The PDK used here is IHP SG13G2 with a modified .lib file: the timing, capacitance and power values were changed, while the .lef, .gds and wire RC files are unchanged. All results below are for the modified .lib, and differ from what the original PDK gives.

===== config.mk =====
export PLATFORM = ihp-sg13g2
export DESIGN_NAME = conv2d_wpack
export DESIGN_NICKNAME = d
export VERILOG_FILES = /design/src/rtl/conv2d_wpack_pkg.sv /design/src/rtl/conv2d_wpack_fifo.sv /design/src/rtl/conv2d_wpack.sv
export SDC_FILE = /design/constraint.sdc
export NUM_CORES = 2
export LEC_CHECK = 0
export BUFFER_PORTS_ARGS = -buffer_cell sg13g2_buf_2
export CAP_MARGIN = 20
export CORE_AREA = 25 25 598 1029
export DETAILED_ROUTE_END_ITERATION = 8
export DIE_AREA = 0 0 623 1054
export LIB_FILES = /design/modified/sg13g2_stdcell_typ_1p20V_25C.lib
export PLACE_DENSITY_LB_ADDON = 0.08
export SLEW_MARGIN = 40
export SYNTH_ARGS = -nofsm -noshare
export SYNTH_HDL_FRONTEND = slang
export SYNTH_HIERARCHICAL = 1
export SYNTH_SLANG_ARGS = --single-unit

===== constraint.sdc =====
create_clock -name clk -period 7.4 [get_ports clk]
set_input_delay 0.37 -clock clk [delete_from_list [all_inputs] [get_ports clk]]
set_output_delay 0.37 -clock clk [all_outputs]
set_load 0.05 [all_outputs]

===== src/rtl/conv2d_wpack_pkg.sv =====
`default_nettype none
// +----------------------------------------------------------------------------+
// | Module      : conv2d_wpack_pkg                                             |
// | Description : Shared FSM state encoding and beat-size helper for the       |
// |               conv2d pixel packer / burst writer.                          |
// | Revision    : 1.0 - initial release                                        |
// +----------------------------------------------------------------------------+
package conv2d_wpack_pkg;

    localparam int c_state_w = 3;

    localparam logic [c_state_w-1:0] c_st_idle      = 3'd0;
    localparam logic [c_state_w-1:0] c_st_run       = 3'd1;
    localparam logic [c_state_w-1:0] c_st_go        = 3'd2;
    localparam logic [c_state_w-1:0] c_st_stream    = 3'd3;
    localparam logic [c_state_w-1:0] c_st_wait_done = 3'd4;
    localparam logic [c_state_w-1:0] c_st_over      = 3'd5;

    // Bytes carried by one write-master beat of the given bit width.
    function automatic int bytes_per_beat(input int dw);
        return dw / 8;
    endfunction

endpackage
`default_nettype wire


===== src/rtl/conv2d_wpack_fifo.sv =====
`default_nettype none
// +----------------------------------------------------------------------------+
// | Module      : conv2d_wpack_fifo                                            |
// | Description : Synchronous show-ahead beat FIFO. The head entry is always   |
// |               visible on pop_data, so it stays stable until popped.        |
// | Revision    : 1.0 - initial release                                        |
// +----------------------------------------------------------------------------+
module conv2d_wpack_fifo #(
    parameter int W     = 256,
    parameter int DEPTH = 16
) (
    input  logic                     clk,
    input  logic                     rst,
    input  logic                     clr,
    input  logic                     push,
    input  logic [W-1:0]             push_data,
    input  logic                     pop,
    output logic [W-1:0]             pop_data,
    output logic                     full,
    output logic                     empty,
    output logic [$clog2(DEPTH):0]   count
);

    localparam int PTR_W = $clog2(DEPTH);
    localparam int CNT_W = PTR_W + 1;

    logic [W-1:0]     r_mem [DEPTH];
    logic [PTR_W-1:0] r_wr_ptr;
    logic [PTR_W-1:0] r_rd_ptr;
    logic [CNT_W-1:0] r_count;
    logic             w_push_ok;
    logic             w_pop_ok;

    assign full      = (r_count == CNT_W'(DEPTH));
    assign empty     = (r_count == '0);
    assign count     = r_count;
    assign pop_data  = r_mem[r_rd_ptr];
    assign w_push_ok = push && !full && !clr;
    assign w_pop_ok  = pop && !empty && !clr;

    // Pointer and occupancy tracking; clr discards all stored beats.
    always_ff @(posedge clk) begin
        if (rst || clr) begin
            r_wr_ptr <= '0;
            r_rd_ptr <= '0;
            r_count  <= '0;
        end else begin
            if (w_push_ok) r_wr_ptr <= r_wr_ptr + PTR_W'(1);
            if (w_pop_ok)  r_rd_ptr <= r_rd_ptr + PTR_W'(1);
            case ({w_push_ok, w_pop_ok})
                2'b10:   r_count <= r_count + CNT_W'(1);
                2'b01:   r_count <= r_count - CNT_W'(1);
                default: r_count <= r_count;
            endcase
        end
    end

    // Storage array, data only, never reset.
    always_ff @(posedge clk) begin
        if (w_push_ok) r_mem[r_wr_ptr] <= push_data;
    end

endmodule
`default_nettype wire


===== src/rtl/conv2d_wpack.sv =====
`default_nettype none
// +----------------------------------------------------------------------------+
// | Module      : conv2d_wpack                                                 |
// | Description : Packs conv2d output pixels LSB-first into DW-bit beats,      |
// |               buffers them and writes them out as bursts through a         |
// |               go/done write master. Optional statistics outputs are        |
// |               enabled by defining CONV2D_WPACK_STATS_EN.                   |
// | Revision    : 1.0 - initial release                                        |
// +----------------------------------------------------------------------------+
module conv2d_wpack
    import conv2d_wpack_pkg::*;
#(
    parameter int AW    = 30,
    parameter int DW    = 256,
    parameter int PW    = 32,
    parameter int BURST = 4,
    parameter int DEPTH = 16
) (
    input  logic          clk,
    input  logic          rst,
    input  logic          param_ena,
    input  logic [AW-1:0] param_zaddr,
    input  logic [17:0]   param_length_out,
    input  logic          pxl_ena_z,
    input  logic [PW-1:0] pxl_z,
    output logic          pxl_ready,
    output logic          wmst_ctrl_fixed_location,
    output logic [AW-1:0] wmst_ctrl_write_base,
    output logic [AW-1:0] wmst_ctrl_write_length,
    output logic          wmst_ctrl_go,
    input  logic          wmst_ctrl_done,
    output logic          wmst_user_write_buffer,
    output logic [DW-1:0] wmst_user_write_input_data,
    input  logic          wmst_user_buffer_full,
    output logic          flag_write_over,
    output logic          err_overflow
`ifdef CONV2D_WPACK_STATS_EN
    ,
    output logic [15:0]   stat_bursts,
    output logic [15:0]   stat_stall
`endif
);

    localparam int PPB    = DW / PW;
    localparam int LANE_W = (PPB > 1) ? $clog2(PPB) : 1;
    localparam int CW     = $clog2(DEPTH) + 1;
    localparam logic [AW-1:0] c_bpb = AW'(bytes_per_beat(DW));

    logic [c_state_w-1:0] r_state;
    logic [c_state_w-1:0] w_state_nxt;

    logic              r_ena_q;
    logic              r_done_q;
    logic              w_start;
    logic              w_done_rise;

    logic [17:0]       r_len;
    logic [17:0]       r_pix_cnt;
    logic [LANE_W-1:0] r_lane;
    logic [DW-1:0]     r_pack;
    logic [DW-1:0]     w_beat;
    logic              w_accept;
    logic              w_last_pix;
    logic              w_beat_done;
    logic              w_all_pushed;
    logic              w_job_active;

    logic [AW-1:0]     r_wbase;
    logic [AW-1:0]     r_wlen;
    logic [CW-1:0]     r_burst_n;
    logic [CW-1:0]     r_sent;
    logic [CW-1:0]     w_burst_n;
    logic              w_pop;

    logic [CW-1:0]     w_fifo_count;
    logic              w_fifo_full;
    logic              w_fifo_empty;

    assign w_start      = param_ena && !r_ena_q;
    assign w_done_rise  = wmst_ctrl_done && !r_done_q;
    assign w_accept     = pxl_ena_z && pxl_ready;
    assign w_last_pix   = ((r_pix_cnt + 18'd1) == r_len);
    assign w_beat_done  = w_accept && ((r_lane == LANE_W'(PPB - 1)) || w_last_pix);
    assign w_all_pushed = (r_pix_cnt == r_len);
    assign w_burst_n    = (w_fifo_count >= CW'(BURST)) ? CW'(BURST) : w_fifo_count;
    assign w_pop        = (r_state == c_st_stream) && !wmst_user_buffer_full;

    assign wmst_ctrl_fixed_location   = 1'b0;
    assign wmst_ctrl_write_base       = r_wbase;
    assign wmst_ctrl_write_length     = r_wlen;

    // Beat being assembled: lanes below the current lane come from the packer,
    // the current lane takes the incoming pixel, lanes above are forced to zero
    // so a short final beat is zero-padded without resetting the data register.
    for (genvar k = 0; k < PPB; k++) begin : g_lane
        assign w_beat[k*PW +: PW] = (LANE_W'(k) <  r_lane) ? r_pack[k*PW +: PW] :
                                    (LANE_W'(k) == r_lane) ? pxl_z              :
                                                             {PW{1'b0}};
    end

    conv2d_wpack_fifo #(
        .W     (DW),
        .DEPTH (DEPTH)
    ) u_fifo (
        .clk       (clk),
        .rst       (rst),
        .clr       (w_start),
        .push      (w_beat_done),
        .push_data (w_beat),
        .pop       (w_pop),
        .pop_data  (wmst_user_write_input_data),
        .full      (w_fifo_full),
        .empty     (w_fifo_empty),
        .count     (w_fifo_count)
    );

    // Edge detectors for job start and burst completion.
    always_ff @(posedge clk) begin
        if (rst) begin
            r_ena_q  <= 1'b0;
            r_done_q <= 1'b0;
        end else begin
            r_ena_q  <= param_ena;
            r_done_q <= wmst_ctrl_done;
        end
    end

    // Job length latch, accepted-pixel counter and lane pointer.
    always_ff @(posedge clk) begin
        if (rst) begin
            r_len     <= '0;
            r_pix_cnt <= '0;
            r_lane    <= '0;
        end else if (w_start) begin
            r_len     <= param_length_out;
            r_pix_cnt <= '0;
            r_lane    <= '0;
        end else if (w_accept) begin
            r_pix_cnt <= r_pix_cnt + 18'd1;
            r_lane    <= w_beat_done ? '0 : r_lane + LANE_W'(1);
        end
    end

    // Packer data register, holds lanes already filled in the current beat.
    always_ff @(posedge clk) begin
        if (w_accept) r_pack <= w_beat;
    end

    // Sticky overflow: a pixel offered while not ready is dropped and flagged.
    always_ff @(posedge clk) begin
        if (rst || w_start) err_overflow <= 1'b0;
        else if (pxl_ena_z && !pxl_ready) err_overflow <= 1'b1;
    end

    // Burst bookkeeping: size latched on entry to GO, base advanced on done.
    always_ff @(posedge clk) begin
        if (rst) begin
            r_wbase   <= '0;
            r_wlen    <= '0;
            r_burst_n <= '0;
            r_sent    <= '0;
        end else if (w_start) begin
            r_wbase   <= param_zaddr;
            r_wlen    <= '0;
            r_burst_n <= '0;
            r_sent    <= '0;
        end else begin
            if (r_state == c_st_run && w_state_nxt == c_st_go) begin
                r_burst_n <= w_burst_n;
                r_wlen    <= AW'(w_burst_n) * c_bpb;
                r_sent    <= '0;
            end
            if (w_pop) r_sent <= r_sent + CW'(1);
            if (r_state == c_st_wait_done && w_done_rise) r_wbase <= r_wbase + r_wlen;
        end
    end

    // FSM state register.
    always_ff @(posedge clk) begin
        if (rst) r_state <= c_st_idle;
        else     r_state <= w_state_nxt;
    end

    // FSM next-state logic; a job start overrides everything, aborting any job.
    always_comb begin
        w_state_nxt = r_state;
        case (r_state)
            c_st_run: begin
                if (w_fifo_count >= CW'(BURST) || (w_all_pushed && !w_fifo_empty))
                    w_state_nxt = c_st_go;
                else if (w_all_pushed && w_fifo_empty)
                    w_state_nxt = c_st_over;
            end
            c_st_go:        w_state_nxt = c_st_stream;
            c_st_stream: begin
                if (w_pop && (r_sent == r_burst_n - CW'(1)))
                    w_state_nxt = c_st_wait_done;
            end
            c_st_wait_done: begin
                if (w_done_rise) w_state_nxt = c_st_run;
            end
            default:        w_state_nxt = r_state;
        endcase
        if (w_start) w_state_nxt = c_st_run;
    end

    // FSM outputs; pixels are accepted throughout an active job, including
    // while a burst is in flight.
    always_comb begin
        w_job_active           = (r_state == c_st_run)    || (r_state == c_st_go) ||
                                 (r_state == c_st_stream) || (r_state == c_st_wait_done);
        wmst_ctrl_go           = (r_state == c_st_go);
        wmst_user_write_buffer = (r_state == c_st_stream);
        flag_write_over        = (r_state == c_st_over);
        pxl_ready              = w_job_active && !w_fifo_full &&
                                 (r_pix_cnt < r_len) && !w_start;
    end

`ifdef CONV2D_WPACK_STATS_EN
    // Saturating counters of issued bursts and master-stalled stream cycles.
    always_ff @(posedge clk) begin
        if (rst || w_start) begin
            stat_bursts <= '0;
            stat_stall  <= '0;
        end else begin
            if (r_state == c_st_go && stat_bursts != 16'hFFFF)
                stat_bursts <= stat_bursts + 16'd1;
            if (r_state == c_st_stream && wmst_user_buffer_full && stat_stall != 16'hFFFF)
                stat_stall <= stat_stall + 16'd1;
        end
    end
`endif

endmodule
`default_nettype wire


===== ihp-sg13g2_excerpts/config.mk =====
# Some lines of ihp-sg13g2/config.mk
# The design's config.mk overrides what is set with ?=.
export DONT_USE_CELLS += \
sg13g2_lgcp_1 \
sg13g2_sighold \
sg13g2_slgcp_1 \
sg13g2_dfrbp_2
export IO_PLACER_V ?= Metal2
export IO_PLACER_H ?= Metal3
export CORE_MARGIN ?= 17.5
export PLACE_DENSITY ?= 0.65
export MIN_ROUTING_LAYER    ?= Metal2
export MAX_ROUTING_LAYER    ?= Metal5

===== ihp-sg13g2_excerpts/tech.lef =====
# Some lines of ihp-sg13g2/lef/sg13g2_tech.lef
LAYER Metal1
  TYPE ROUTING ;
  DIRECTION HORIZONTAL ;
  PITCH 0.42 ;
  WIDTH 0.16 ;
END Metal1
LAYER Metal2
  TYPE ROUTING ;
  DIRECTION VERTICAL ;
  PITCH 0.48 ;
  WIDTH 0.20 ;
END Metal2
LAYER Metal3
  TYPE ROUTING ;
  DIRECTION HORIZONTAL ;
  PITCH 0.42 ;
  WIDTH 0.20 ;
END Metal3
LAYER Metal4
  TYPE ROUTING ;
  DIRECTION VERTICAL ;
  PITCH 0.48 ;
  WIDTH 0.20 ;
END Metal4
LAYER Metal5
  TYPE ROUTING ;
  DIRECTION HORIZONTAL ;
  PITCH 0.42 ;
  WIDTH 0.20 ;
END Metal5
# Some lines of ihp-sg13g2/lef/sg13g2_stdcell.lef
SITE CoreSite
  CLASS CORE ;
  SIZE 0.48 BY 3.78 ;
END CoreSite

===== ihp-sg13g2_excerpts/setRC.tcl =====
# Some lines of ihp-sg13g2/setRC.tcl
# kohm/um and pF/um, for estimates until the routed wires are extracted.
set_layer_rc -layer Metal2 -resistance 2.53519E-03 -capacitance 1.69121E-04
set_layer_rc -layer Metal3 -resistance 1.54329E-03 -capacitance 1.82832E-04
set_layer_rc -layer Metal4 -resistance 6.31424E-04 -capacitance 1.66454E-04
set_layer_rc -layer Metal5 -resistance 6.84051E-04 -capacitance 8.57431E-05
set_wire_rc -signal -resistance 2.07259E-03 -capacitance 1.73072E-04
set_wire_rc -clock -resistance 2.48603E-03 -capacitance 1.44812E-04

===== ihp-sg13g2_excerpts/modified/cells.lib =====
/* modified .lib: these are not the original PDK's values */
/* An excerpt, not the whole library; the values are the modified ones that the flow read. Cells:
   for some kinds of gate, the type with the most total area after synthesis. Some cells of the
   worst setup path after synthesis are included. Some of that path's arcs have their delay table,
   with only the index points near the path's slews and loads. Where several tables fit an arc's
   edges, the slowest sets its delay; tables that set no delay on this path are left out. The other
   tables are samples, cut to their first index points. Everything else is left out. */
/* /design/modified/sg13g2_stdcell_typ_1p20V_25C.lib (modified) */
library (sg13g2_stdcell_typ_1p20V_25C) {
  delay_model : table_lookup;
  capacitive_load_unit (1,pf);
  leakage_power_unit : "1pW";
  time_unit : "1ns";
  voltage_unit : "1V";
  nom_voltage : 1.2;
  power_lut_template (POWER_7x7ds1) {
    variable_1 : input_transition_time;
    variable_2 : total_output_net_capacitance;
  }
  lu_table_template (TIMING_DELAY_7x7ds1) {
    variable_1 : input_net_transition;
    variable_2 : total_output_net_capacitance;
  }
  power_lut_template (passive_POWER_7x1ds1) {
    variable_1 : input_transition_time;
  }
  cell (sg13g2_a21oi_1) {
    area : 9.072;
    cell_leakage_power : 68.6862;
    pin (Y) {
      direction : "output";
      function : "!((A1*A2)+B1)";
    }
    pin (A1) {
      direction : "input";
      capacitance : 0.00415921;
    }
    pin (A2) {
      direction : "input";
      capacitance : 0.0042083;
    }
    pin (B1) {
      direction : "input";
      capacitance : 0.00397204;
    }
  }
  cell (sg13g2_a21oi_2) {
    area : 14.5152;
    pin (Y) {
      direction : "output";
      function : "!((A1*A2)+B1)";
      timing () {
        related_pin : "B1";
        timing_sense : negative_unate;
        timing_type : combinational;
        when : "(A1 * !A2)";
        cell_rise (TIMING_DELAY_7x7ds1) {
          index_1 ("0.0186, 0.0966, 0.174");
          index_2 ("0.001, 0.0468");
          values ( \
            "0.0393952, 0.173654", \
            "0.0647332, 0.208185", \
            "0.0795455, 0.241408" \
          );
        }
      }
    }
    pin (A1) {
      direction : "input";
      capacitance : 0.008022;
    }
    pin (A2) {
      direction : "input";
      capacitance : 0.00839079;
    }
    pin (B1) {
      direction : "input";
      capacitance : 0.00778335;
    }
  }
  cell (sg13g2_and2_1) {
    area : 9.072;
    cell_leakage_power : 100.455;
    pin (X) {
      direction : "output";
      function : "(A*B)";
      timing () {
        related_pin : "A";
        timing_sense : positive_unate;
        timing_type : combinational;
        cell_rise (TIMING_DELAY_7x7ds1) {
          index_1 ("0.0186, 0.0966");
          index_2 ("0.001, 0.0234, 0.039");
          values ( \
            "0.0457453, 0.0932066, 0.123362", \
            "0.0679562, 0.116089, 0.146192" \
          );
        }
      }
    }
    pin (A) {
      direction : "input";
      capacitance : 0.00289852;
    }
    pin (B) {
      direction : "input";
      capacitance : 0.00289118;
    }
  }
  cell (sg13g2_buf_16) {
    area : 45.36;
    pin (X) {
      direction : "output";
      function : "A";
      timing () {
        related_pin : "A";
        timing_sense : positive_unate;
        timing_type : combinational;
        cell_rise (TIMING_DELAY_7x7ds1) {
          index_1 ("0.0186, 0.0966");
          index_2 ("0.001, 0.3744, 0.624");
          values ( \
            "0.0598875, 0.139038, 0.186183", \
            "0.100163, 0.18059, 0.227636" \
          );
        }
      }
    }
    pin (A) {
      direction : "input";
      capacitance : 0.0240404;
    }
  }
  cell (sg13g2_buf_8) {
    area : 23.5872;
    cell_leakage_power : 249.368;
    pin (X) {
      direction : "output";
      function : "A";
      internal_power () {
        related_pin : "A";
        rise_power (POWER_7x7ds1) {
          index_1 ("0.0186, 0.0966");
          index_2 ("0.001, 0.1872");
          values ( \
            "0.0505612, 0.0563439", \
            "0.0495652, 0.0535666" \
          );
        }
      }
    }
    pin (A) {
      direction : "input";
      capacitance : 0.0120777;
    }
  }
  cell (sg13g2_dfrbpq_1) {
    area : 48.9888;
    cell_leakage_power : 255.258;
    pin (Q) {
      direction : "output";
      function : "IQ";
      timing () {
        related_pin : "CLK";
        timing_sense : non_unate;
        timing_type : rising_edge;
        cell_rise (TIMING_DELAY_7x7ds1) {
          index_1 ("0.0186, 0.0966");
          index_2 ("0.001, 0.0234");
          values ( \
            "0.167254, 0.237065", \
            "0.207455, 0.277881" \
          );
        }
      }
    }
    pin (CLK) {
      direction : "input";
      capacitance : 0.00324053;
      internal_power () {
        rise_power (passive_POWER_7x1ds1) {
          index_1 ("0.0186, 0.0966, 0.174");
          values ( \
            "0.0133666, 0.0128992, 0.0129311" \
          );
        }
      }
    }
    pin (D) {
      direction : "input";
      capacitance : 0.00166096;
    }
    pin (RESET_B) {
      direction : "input";
      capacitance : 0.00595139;
    }
    ff (IQ,IQN) {
      clear : "RESET_B'";
      clocked_on : "CLK";
      next_state : "D";
    }
  }
  cell (sg13g2_inv_1) {
    area : 5.4432;
    cell_leakage_power : 39.062;
    pin (Y) {
      direction : "output";
      function : "!(A)";
    }
    pin (A) {
      direction : "input";
      capacitance : 0.00375636;
    }
  }
  cell (sg13g2_inv_4) {
    area : 10.8864;
    pin (Y) {
      direction : "output";
      function : "!(A)";
      timing () {
        related_pin : "A";
        timing_sense : negative_unate;
        timing_type : combinational;
        cell_fall (TIMING_DELAY_7x7ds1) {
          index_1 ("0.0186, 0.0966");
          index_2 ("0.001, 0.0936");
          values ( \
            "0.0182164, 0.080768", \
            "0.0358179, 0.131798" \
          );
        }
      }
    }
    pin (A) {
      direction : "input";
      capacitance : 0.0146996;
    }
  }
  cell (sg13g2_mux2_1) {
    area : 18.144;
    cell_leakage_power : 118.243;
    pin (X) {
      direction : "output";
      function : "(!S*A0)+(S*A1)";
      timing () {
        related_pin : "S";
        timing_sense : negative_unate;
        timing_type : combinational;
        when : "(A0 * !A1)";
        cell_fall (TIMING_DELAY_7x7ds1) {
          index_1 ("0.0186, 0.0966, 0.174");
          index_2 ("0.001, 0.0234");
          values ( \
            "0.124746, 0.184216", \
            "0.154793, 0.214197", \
            "0.173939, 0.233238" \
          );
        }
      }
      internal_power () {
        related_pin : "S";
        rise_power (POWER_7x7ds1) {
          index_1 ("0.0186, 0.0966, 0.174");
          index_2 ("0.001, 0.0234, 0.039");
          values ( \
            "0.0084414, 0.00879535, 0.00882093", \
            "0.00835645, 0.00869246, 0.00874677", \
            "0.00832743, 0.0085976, 0.00865489" \
          );
        }
      }
    }
    pin (A0) {
      direction : "input";
      capacitance : 0.00266933;
    }
    pin (A1) {
      direction : "input";
      capacitance : 0.00276923;
    }
    pin (S) {
      direction : "input";
      capacitance : 0.0048483;
    }
  }
  cell (sg13g2_nand2_1) {
    area : 7.2576;
    cell_leakage_power : 47.9349;
    pin (Y) {
      direction : "output";
      function : "!(A*B)";
    }
    pin (A) {
      direction : "input";
      capacitance : 0.00305909;
    }
    pin (B) {
      direction : "input";
      capacitance : 0.00315681;
    }
  }
  cell (sg13g2_nand4_1) {
    area : 10.8864;
    pin (Y) {
      direction : "output";
      function : "!(A*B*C*D)";
      timing () {
        related_pin : "B";
        timing_sense : negative_unate;
        timing_type : combinational;
        cell_fall (TIMING_DELAY_7x7ds1) {
          index_1 ("0.0186, 0.0966");
          index_2 ("0.001, 0.0234");
          values ( \
            "0.0470073, 0.164471", \
            "0.064089, 0.185609" \
          );
        }
      }
    }
    pin (A) {
      direction : "input";
      capacitance : 0.00304329;
    }
    pin (B) {
      direction : "input";
      capacitance : 0.00319096;
    }
    pin (C) {
      direction : "input";
      capacitance : 0.00321081;
    }
    pin (D) {
      direction : "input";
      capacitance : 0.0031793;
    }
  }
  cell (sg13g2_nor2_1) {
    area : 7.2576;
    cell_leakage_power : 34.8279;
    pin (Y) {
      direction : "output";
      function : "!(A+B)";
    }
    pin (A) {
      direction : "input";
      capacitance : 0.00413532;
    }
    pin (B) {
      direction : "input";
      capacitance : 0.00396992;
    }
  }
  cell (sg13g2_nor2b_1) {
    area : 9.072;
    pin (Y) {
      direction : "output";
      function : "!(A+!B_N)";
      timing () {
        related_pin : "B_N";
        timing_sense : positive_unate;
        timing_type : combinational;
        cell_fall (TIMING_DELAY_7x7ds1) {
          index_1 ("0.0186, 0.0966");
          index_2 ("0.001, 0.0234");
          values ( \
            "0.0353572, 0.0677514", \
            "0.0553943, 0.088497" \
          );
        }
      }
    }
    pin (A) {
      direction : "input";
      capacitance : 0.00397593;
    }
    pin (B_N) {
      direction : "input";
      capacitance : 0.00308166;
    }
  }
  cell (sg13g2_o21ai_1) {
    area : 9.072;
    cell_leakage_power : 65.8528;
    pin (Y) {
      direction : "output";
      function : "!((A1+A2)*B1)";
      timing () {
        related_pin : "A1";
        timing_sense : negative_unate;
        timing_type : combinational;
        cell_rise (TIMING_DELAY_7x7ds1) {
          index_1 ("0.0186, 0.0966, 0.174");
          index_2 ("0.001, 0.0234, 0.039");
          values ( \
            "0.0675099, 0.225863, 0.334294", \
            "0.0963018, 0.258592, 0.367309", \
            "0.115023, 0.286603, 0.395717" \
          );
        }
      }
    }
    pin (A1) {
      direction : "input";
      capacitance : 0.003911;
    }
    pin (A2) {
      direction : "input";
      capacitance : 0.0038751;
    }
    pin (B1) {
      direction : "input";
      capacitance : 0.00372317;
    }
  }
  cell (sg13g2_or4_1) {
    area : 14.5152;
    cell_leakage_power : 60.8134;
    pin (X) {
      direction : "output";
      function : "(A+B+C+D)";
      timing () {
        related_pin : "C";
        timing_sense : positive_unate;
        timing_type : combinational;
        cell_fall (TIMING_DELAY_7x7ds1) {
          index_1 ("0.0186, 0.0966");
          index_2 ("0.001, 0.0234");
          values ( \
            "0.106392, 0.161841", \
            "0.122794, 0.178652" \
          );
        }
      }
    }
    pin (A) {
      direction : "input";
      capacitance : 0.00305366;
    }
    pin (B) {
      direction : "input";
      capacitance : 0.00294664;
    }
    pin (C) {
      direction : "input";
      capacitance : 0.00290798;
    }
    pin (D) {
      direction : "input";
      capacitance : 0.0028111;
    }
  }
  cell (sg13g2_tiehi) {
    area : 7.2576;
    cell_leakage_power : 34.259;
    pin (L_HI) {
      direction : "output";
      function : "1";
    }
  }
  cell (sg13g2_xnor2_1) {
    area : 14.5152;
    cell_leakage_power : 124.651;
    pin (Y) {
      direction : "output";
      function : "!(A^B)";
      timing () {
        related_pin : "A";
        timing_sense : non_unate;
        timing_type : combinational;
        cell_rise (TIMING_DELAY_7x7ds1) {
          index_1 ("0.0186, 0.0966");
          index_2 ("0.001, 0.0234");
          values ( \
            "0.0543961, 0.186415", \
            "0.0819378, 0.218583" \
          );
        }
      }
    }
    pin (A) {
      direction : "input";
      capacitance : 0.0053407;
    }
    pin (B) {
      direction : "input";
      capacitance : 0.00483389;
    }
  }
}

Results with the modified .lib:
**Yosys cells after proc, flatten, opt, wreduce, memory -nomap -nowiden**

Memory sizes are Yosys's and may differ from the RTL's. A register that Yosys moved wholly into a read port is not among the register bits.
Index checks and enable logic that the tools add are counted.

- Add/sub/neg operators: 9
- Order comparisons: 9
- Equal/unequal tests: 20
- Multiplexer cells: 32
- Reduce and logical (&&, ||, !) cells: 37

Operator list:

| operator | count |
|---|---|
| $mux 32 | 15 |
| $mux 30 | 2 |
| $eq 18x18->1 | 2 |
| $add 30x10->30 | 1 |
| $add 18x1->18 const B | 1 |
| $logic_and 1x1->1 | 18 |
| $lt 18x18->1 | 1 |
| $mux 3 | 6 |
| $mux 5 | 3 |
| $eq 3x3->1 const A | 4 |
| $pmux 3 s4 | 1 |
| $add 5x1->5 const B | 2 |
| $pmux 5 s2 | 1 |
| $sub 5x1->5 const B | 2 |
| $eq 3x2->1 const B | 3 |
| $eq 3x3->1 const B | 3 |
| $lt 3x3->1 const A | 3 |
| $add 4x1->4 const B | 2 |
| $mux 4 | 2 |
| $logic_not 1->1 | 7 |
| $eq 2x3->1 const A | 2 |
| $logic_or 1x1->1 | 6 |
| $lt 1x3->1 const A | 2 |
| $lt 2x3->1 const A | 2 |
| 13 further kinds | 16 |

- Register bits: 322
- RAM bits: 4096
- Bits of input ports: 86
- Output and inout bits: 322
- Word-level logic and storage cells: 122
- Memories: 1

Memory list:

| memory | depth | width | rd ports | clocked after Yosys merged registers in | wr ports | line | text |
|---|---|---|---|---|---|---|---|
| u_fifo.r_mem | 16 | 256 | 1 | 1 | 1 | conv2d_wpack_fifo.sv:27 | `logic [W-1:0] r_mem [DEPTH];` |

**Logic depth before layout (Yosys ltp)**

- Word-level depth: 13
- Depth in mapped cells: 23
- Gate-level depth less buffers: 13

**Cells and area by module**

The synthesis kept the hierarchy.

Modules (own cells, without submodules):

| module | instances | cells an instance | area each (um2) | sequential area each (um2) |
|---|---|---|---|---|
| conv2d_wpack_fifo | 1 | 11388 | 345748.4 | 201490.9 |
| conv2d_wpack | 1 | 1943 | 30874.8 | 15039.6 |

**Least setup slack after synthesis**

OpenSTA, ideal clock, no wires.

- Path type: reg2reg
- Start point: register r_pix_cnt[1]
- End point: memory u_fifo.r_mem[11][100]
- Setup time: 130 ps
- Data arrival time: 2436 ps
- Data required time: 7270 ps
- Slack: 4835 ps
- Stages on the path, launching flop included: 24
- Buffers on the path: 10
- Clock period less this slack: 2565 ps
- Cells stage by stage: dfrbpq_1 buf_4 nand4_1 buf_2 nor2_1 buf_4 nand2b_1 buf_4 nor3_1 mux2_1 or4_1 buf_2 nor2b_1 nor2_1 buf_4 inv_4 a21oi_2 nand4_1 buf_8 nor2_1 buf_8 buf_16 buf_16 mux2_1

- Word-level cells in the longest chain between the ends: 9
- Elaborated cells on any way between the ends: 12
- Those cells by class: add/sub (1); order compare (1); eq/ne (1); mux (2); reduce/logical (7)

RTL lines:

| element | line | text |
|---|---|---|
| start: declaration | conv2d_wpack.sv:58 | `logic [17:0] r_pix_cnt;` |
| start signal: assignment | conv2d_wpack.sv:139 | `r_pix_cnt <= r_pix_cnt + 18'd1;` |
| branches (longest 4 deep; another with $add 18x1->18) | n/a |  |
| $logic_and 1x1->1 * | conv2d_wpack.sv:83 | `assign w_beat_done = w_accept && ((r_lane == LANE_W'(PPB - 1)) \|\| w_last_pix);` |
| named net w_beat_done | conv2d_wpack.sv:64 | `logic w_beat_done;` |
| $logic_and 1x1->1 * (2 in series) | conv2d_wpack_fifo.sv:38 | `assign w_push_ok = push && !full && !clr;` |
| $mux 1 * | conv2d_wpack_fifo.sv:60 | `if (w_push_ok) r_mem[r_wr_ptr] <= push_data;` |
| $mux 1 (implied by the code) * | conv2d_wpack_fifo.sv:60 |  |
| end: declaration | conv2d_wpack_fifo.sv:27 |  |

Mark *: on every way through the listed nets, which the timed path passes.

**Use of the excerpt's cells after synthesis**

Cells by type:

| library cell | count | area of all instances (um2) |
|---|---|---|
| dfrbpq_1 | 4420 | 216530.5 |
| mux2_1 | 4321 | 78400.2 |
| buf_8 | 381 | 8986.7 |
| a21oi_1 | 348 | 3157.1 |
| buf_16 | 69 | 3129.8 |
| nor2_1 | 281 | 2039.4 |
| o21ai_1 | 195 | 1769.0 |
| nand2_1 | 237 | 1720.1 |
| inv_1 | 197 | 1072.3 |
| nor2b_1 | 106 | 961.6 |
| xnor2_1 | 36 | 522.5 |
| and2_1 | 45 | 408.2 |
| nand4_1 | 21 | 228.6 |
| or4_1 | 7 | 101.6 |
| a21oi_2 | 1 | 14.5 |
| tiehi | 2 | 14.5 |
| inv_4 | 1 | 10.9 |
| types not in the excerpt (22) | 2663 | 57555.5 |
| all cells | 13331 | 376623.2 |

**Worst setup path after synthesis, arc by arc**

OpenSTA, ideal clock, no wires.

- Path type: reg2reg
- Clock arrival at the launching flip-flop: 0.0000 ns

Arc by arc:

| library cell | arc | edges | input slew (ns) | fanout | load capacitance (pF) | arc delay (ns) | arrival at the output (ns) |
|---|---|---|---|---|---|---|---|
| dfrbpq_1 | CLK -> Q | rise -> rise | 0.0000 | 1 | 0.0054 | 0.1715 | 0.1715 |
| buf_4 | A -> X | rise -> rise | 0.0366 | 10 | 0.0387 | 0.1192 | 0.2907 |
| nand4_1 | B -> Y | rise -> fall | 0.0594 | 1 | 0.0036 | 0.0700 | 0.3607 |
| buf_2 | A -> X | fall -> fall | 0.0570 | 6 | 0.0232 | 0.1167 | 0.4774 |
| nor2_1 | A -> Y | fall -> rise | 0.0522 | 1 | 0.0054 | 0.0472 | 0.5246 |
| buf_4 | A -> X | rise -> rise | 0.0419 | 9 | 0.0318 | 0.1161 | 0.6408 |
| nand2b_1 | B -> Y | rise -> fall | 0.0525 | 1 | 0.0050 | 0.0434 | 0.6842 |
| buf_4 | A -> X | fall -> fall | 0.0308 | 6 | 0.0235 | 0.0898 | 0.7740 |
| nor3_1 | B -> Y | fall -> rise | 0.0354 | 4 | 0.0154 | 0.1230 | 0.8970 |
| mux2_1 | S -> X | rise -> fall | 0.1366 | 1 | 0.0028 | 0.1696 | 1.0666 |
| or4_1 | C -> X | fall -> fall | 0.0322 | 1 | 0.0036 | 0.1158 | 1.1824 |
| buf_2 | A -> X | fall -> fall | 0.0282 | 5 | 0.0159 | 0.0916 | 1.2740 |
| nor2b_1 | B_N -> Y | fall -> fall | 0.0402 | 1 | 0.0039 | 0.0451 | 1.3190 |
| nor2_1 | B -> Y | fall -> rise | 0.0279 | 1 | 0.0054 | 0.0388 | 1.3579 |
| buf_4 | A -> X | rise -> rise | 0.0402 | 6 | 0.0335 | 0.1167 | 1.4746 |
| inv_4 | A -> Y | rise -> fall | 0.0542 | 6 | 0.0252 | 0.0466 | 1.5212 |
| a21oi_2 | B1 -> Y | fall -> rise | 0.0349 | 4 | 0.0148 | 0.0856 | 1.6068 |
| nand4_1 | D -> Y | rise -> fall | 0.0866 | 1 | 0.0119 | 0.1276 | 1.7344 |
| buf_8 | A -> X | fall -> fall | 0.1165 | 7 | 0.0307 | 0.1255 | 1.8599 |
| nor2_1 | A -> Y | fall -> rise | 0.0326 | 1 | 0.0123 | 0.0677 | 1.9275 |
| buf_8 | A -> X | rise -> rise | 0.0735 | 8 | 0.1347 | 0.1448 | 2.0724 |
| buf_16 | A -> X | rise -> rise | 0.0858 | 8 | 0.1956 | 0.1364 | 2.2088 |
| buf_16 | A -> X | rise -> rise | 0.0681 | 10 | 0.0489 | 0.0957 | 2.3045 |
| mux2_1 | S -> X | rise -> fall | 0.0302 | 1 | 0.0017 | 0.1310 | 2.4355 |

- Data arrival time: 2.4355 ns
- Data required time: 7.2702 ns
- Slack: 4.8347 ns

Results with the modified .lib:
==> metrics.yaml <==
synthesis:
  synthMostInstantiatedCell: "sg13g2_dfrbpq_1"
  synth_top_cells_by_count: "sg13g2_dfrbpq_1, sg13g2_mux2_1, sg13g2_mux4_1"
  post_synth_design_cell_area_um2: 377000
  netlist_top_cells_area: "sg13g2_dfrbpq_1, sg13g2_mux2_1, sg13g2_mux4_1, sg13g2_buf_8, sg13g2_buf_1"
  synth-main-ff-cell: "sg13g2_dfrbpq_1"
  yosys.area.top_type: "sg13g2_dfrbpq_1"
  synth.top_cell.area_share_pct: 57.5
  synth.yosys.seq_area_share_pct: 57.5
  ys_seq_elements: 4420
  synthesis.area_per_instance_um2: 28.3
  yosysWarnings: 4
  ys_types: 39
  syn_inst: 13300
clocking:
  worst_setup_hold_path_clk_slew_ns: 0.03
  cts.path.max_buffers: 4
  cts_tree: "done"
  cts-htree-levels: 7
  cts_buffers: 690
  numClockSinks: 4420
  clock_latency_late_sink_ns: 0.65
  ctsRootBufferMaster: "sg13g2_buf_16"
min_path:
  min_to: "r_pack[141]$_DFFE_PP_"
  origin_of_the_worst_min_delay_path: "r_pack[141]$_DFFE_PP_"
  hold_path_class: "reg2reg"
  holdPathStages: 2
routing:
  dr_drc_count: 0
  total_wire_length_um: 763000
  detail_route.iter0.violations: 7037
  detailedRoute.firstPassIterationCount: 5
  drt.antenna.violating_nets: 0
  route.detailed.vias_per_inst: 6.27
  detailroute.via_count: 121000
  post_drt_wl_per_cell_um: 39.4
floorplan:
  io-pin-count: 408
  initial_core_util_pct: 65.7
  die_w_um: 623
  die_height_um: 1050
  core_area_um2: 573000
  fp.dieArea_um2: 657000
  num_rows: 265
  num_tap_cells: 0
cells_and_area:
  final_nets: 19300
  fillers: 20300
  area_delta_synth_final_pct: 17.3
  final_util_pct: 77.1
  layout-drive-gt1-share_pct: 6.25
status:
  run_status: "complete, but fails checks"
  failed_checks: "fanout limit"
placement:
  post-place-ws_ns: 3.06
  dp_hpwl_um: 564000
  placement.io_buffers: 379
  globalplace.congestion: 0.513
sta:
  setup_skew_after_layout_ns: 0.0328
  hold_violations: 0
  pins_over_their_fanout_limit: 15
  setup-violations-final: 0
  timing.setup.tns_ns: 0
  slew_violations: 0
  worstMarginPinSlew_ns: 0.899
  setup_slack_of_the_critical_path_after_layout_ns: 2.89
  rsz0062_at_grt: "false"
  final_min_period_over_clock_period_pct: 61.0
  post-route-min-period_ns: 4.51
  maxSlewHeadroom_pct: 64.1
  max_freq_mhz: 222
global_route:
  first_global_vias: 128000
  grt-ovfl-total: 0
  grt_start_max_net_pins: 17
  grt_pass1_wl_um: 1090000
  grt_antenna_before_repair: 36
  global_route.usage.total_pct: 14.4
power:
  cellPowerDensity_nw_per_um2: 160
  worst_ir_drop_vdd_mv: 10.2
  power.leakage_nw: 6140
flow_run:
  max_cap_viol_count: 0
worst_setup_path:
  worst_r2r_end: "u_fifo/r_mem[7][200]$_DFFE_PP_"
  required_ns: 7.03
  timing.rr.start: "r_pix_cnt[0]$_SDFFE_PP0P_"
  rrSetupSlack_ns: 3.03
  r2r_cells: 18
  worstPathArrival_ns: 4.14
  timing_worst_setup_path_type: "reg2out"
  path_max_fanout: 8
  worstSetupStartpointType: "register"
  endpoint_kind: "primary output"
==> cell families (layout without fill, tap and decap cells) <==
kind of cell,after synthesis,after routing,share of synthesized area (%)
AOI/OAI and AO/OA,726,726,1.85
xor gates and xnor gates,60,60,0.231
buffers and inverters,1759,3306,5.89
DFF,4420,4420,57.5
muxes,5485,5485,32.6
other,3,4470,0.00578
and+or+nand+nor,878,878,1.94
==> power breakdown <==
part / internal, mW / total [mW] / switching, mW
registers: 39.7 / 39.9 / 0.155
logic: 0.245 / 0.953 / 0.707
clock network: 20.9 / 29.8 / 8.95
total: 60.8 / 70.6 / 9.81
==> cell usage in the layout (no fill, tap or decap), types with 237 or more instances in the layout <==
| cell type | n |
|---|---|
| sg13g2_nand2_1 | 237 |
| sg13g2_buf_16 | 777 |
| sg13g2_dfrbpq_1 | 4420 |
| sg13g2_mux4_1 | 1164 |
| sg13g2_buf_2 | 412 |
| sg13g2_nor2_1 | 281 |
| sg13g2_a21oi_1 | 348 |
| sg13g2_buf_1 | 1824 |
| sg13g2_mux2_1 | 4321 |
| sg13g2_tiehi | 4420 |
==> final cells by class <==
class	instances	area [µm²]	area share, %
inverter	200	1100	0.249
multi-input combinational	7149	138000	31.2
sequential	4420	217000	49.0
timing repair buffer	2328	18500	4.18
clock buffer	777	35200	7.98
clock inverter	1	10.9	0.00247
tie	4448	32300	7.31
antenna	22	120	0.0271
==> metal layers <==
| layer | global-route usage [%] | wire (µm) | part of all wire [%] |
|---|---|---|---|
| Metal5 | 0 | 351 | 0.046 |
| Metal4 | 0.430 | 22200 | 2.9 |
| Metal3 | 21.9 | 319000 | 42 |
| Metal2 | 36.7 | 421000 | 55 |
==> registers in the layout, indices dropped and copies added (netlist names), named ones only <==
name,count
r_len,18
u_fifo/r_wr_ptr,4
r_lane,3
r_ena_q,1
r_state,3
r_sent,5
r_pack,224
r_burst_n,3
wmst_ctrl_write_base,30
u_fifo/r_rd_ptr,4
u_fifo/count,5
u_fifo/r_mem,4096
r_pix_cnt,18
err_overflow,1
r_done_q,1
==> worst max path at each step <==
stage / end / startpoint / cells past startpoint / slack [ns]
after floorplan: u_fifo/r_mem[11][100]$_DFFE_PP_ / r_pix_cnt[1]$_SDFFE_PP0P_ / 23 / 4.83
after global placement: u_fifo/r_mem[7][196]$_DFFE_PP_ / r_pix_cnt[0]$_SDFFE_PP0P_ / 18 / 3.10
after detailed placement: u_fifo/r_mem[7][200]$_DFFE_PP_ / r_pix_cnt[0]$_SDFFE_PP0P_ / 18 / 3.06
after CTS: wmst_user_write_input_data[86] / register / 9 / 2.58
after global routing: wmst_user_write_input_data[86] / register / 9 / 2.44
final: wmst_user_write_input_data[86] / register / 9 / 2.89
==> worst max-delay path, stage by stage, from the launching register on <==
cell and delay, ns:
sg13g2_dfrbpq_1 0.46, sg13g2_buf_2 0.35, sg13g2_buf_1 0.36, sg13g2_buf_1 0.38, sg13g2_buf_1 0.37, sg13g2_buf_1 0.42, sg13g2_buf_1 0.46, sg13g2_mux4_1 0.33
sg13g2_mux4_1 0.21, sg13g2_buf_2 0.17
==> per-stage QoR <==
step / instances / power, mW / cell area (µm²) / hold WS, ns
CTS: 19300 / 70.6 / 442000 / 0.000260
global route: 19300 / 71.6 / 442000 / 0.0504
floorplan: 17800 / 40.9 / 409000 / 0.281
global placement: 18500 / 41.0 / 405000 / 0.289
finish: 19300 / 70.6 / 442000 / 0.302
detailed placement: 18500 / 41.1 / 405000 / 0.291
==> timing repair <==
action	in CTS	in global routing
hold buffers	85	0
resized for setup	0	0
hold endpoints to repair	64	0
setup buffers	0	0
Power figures use the tool's default switching activity.
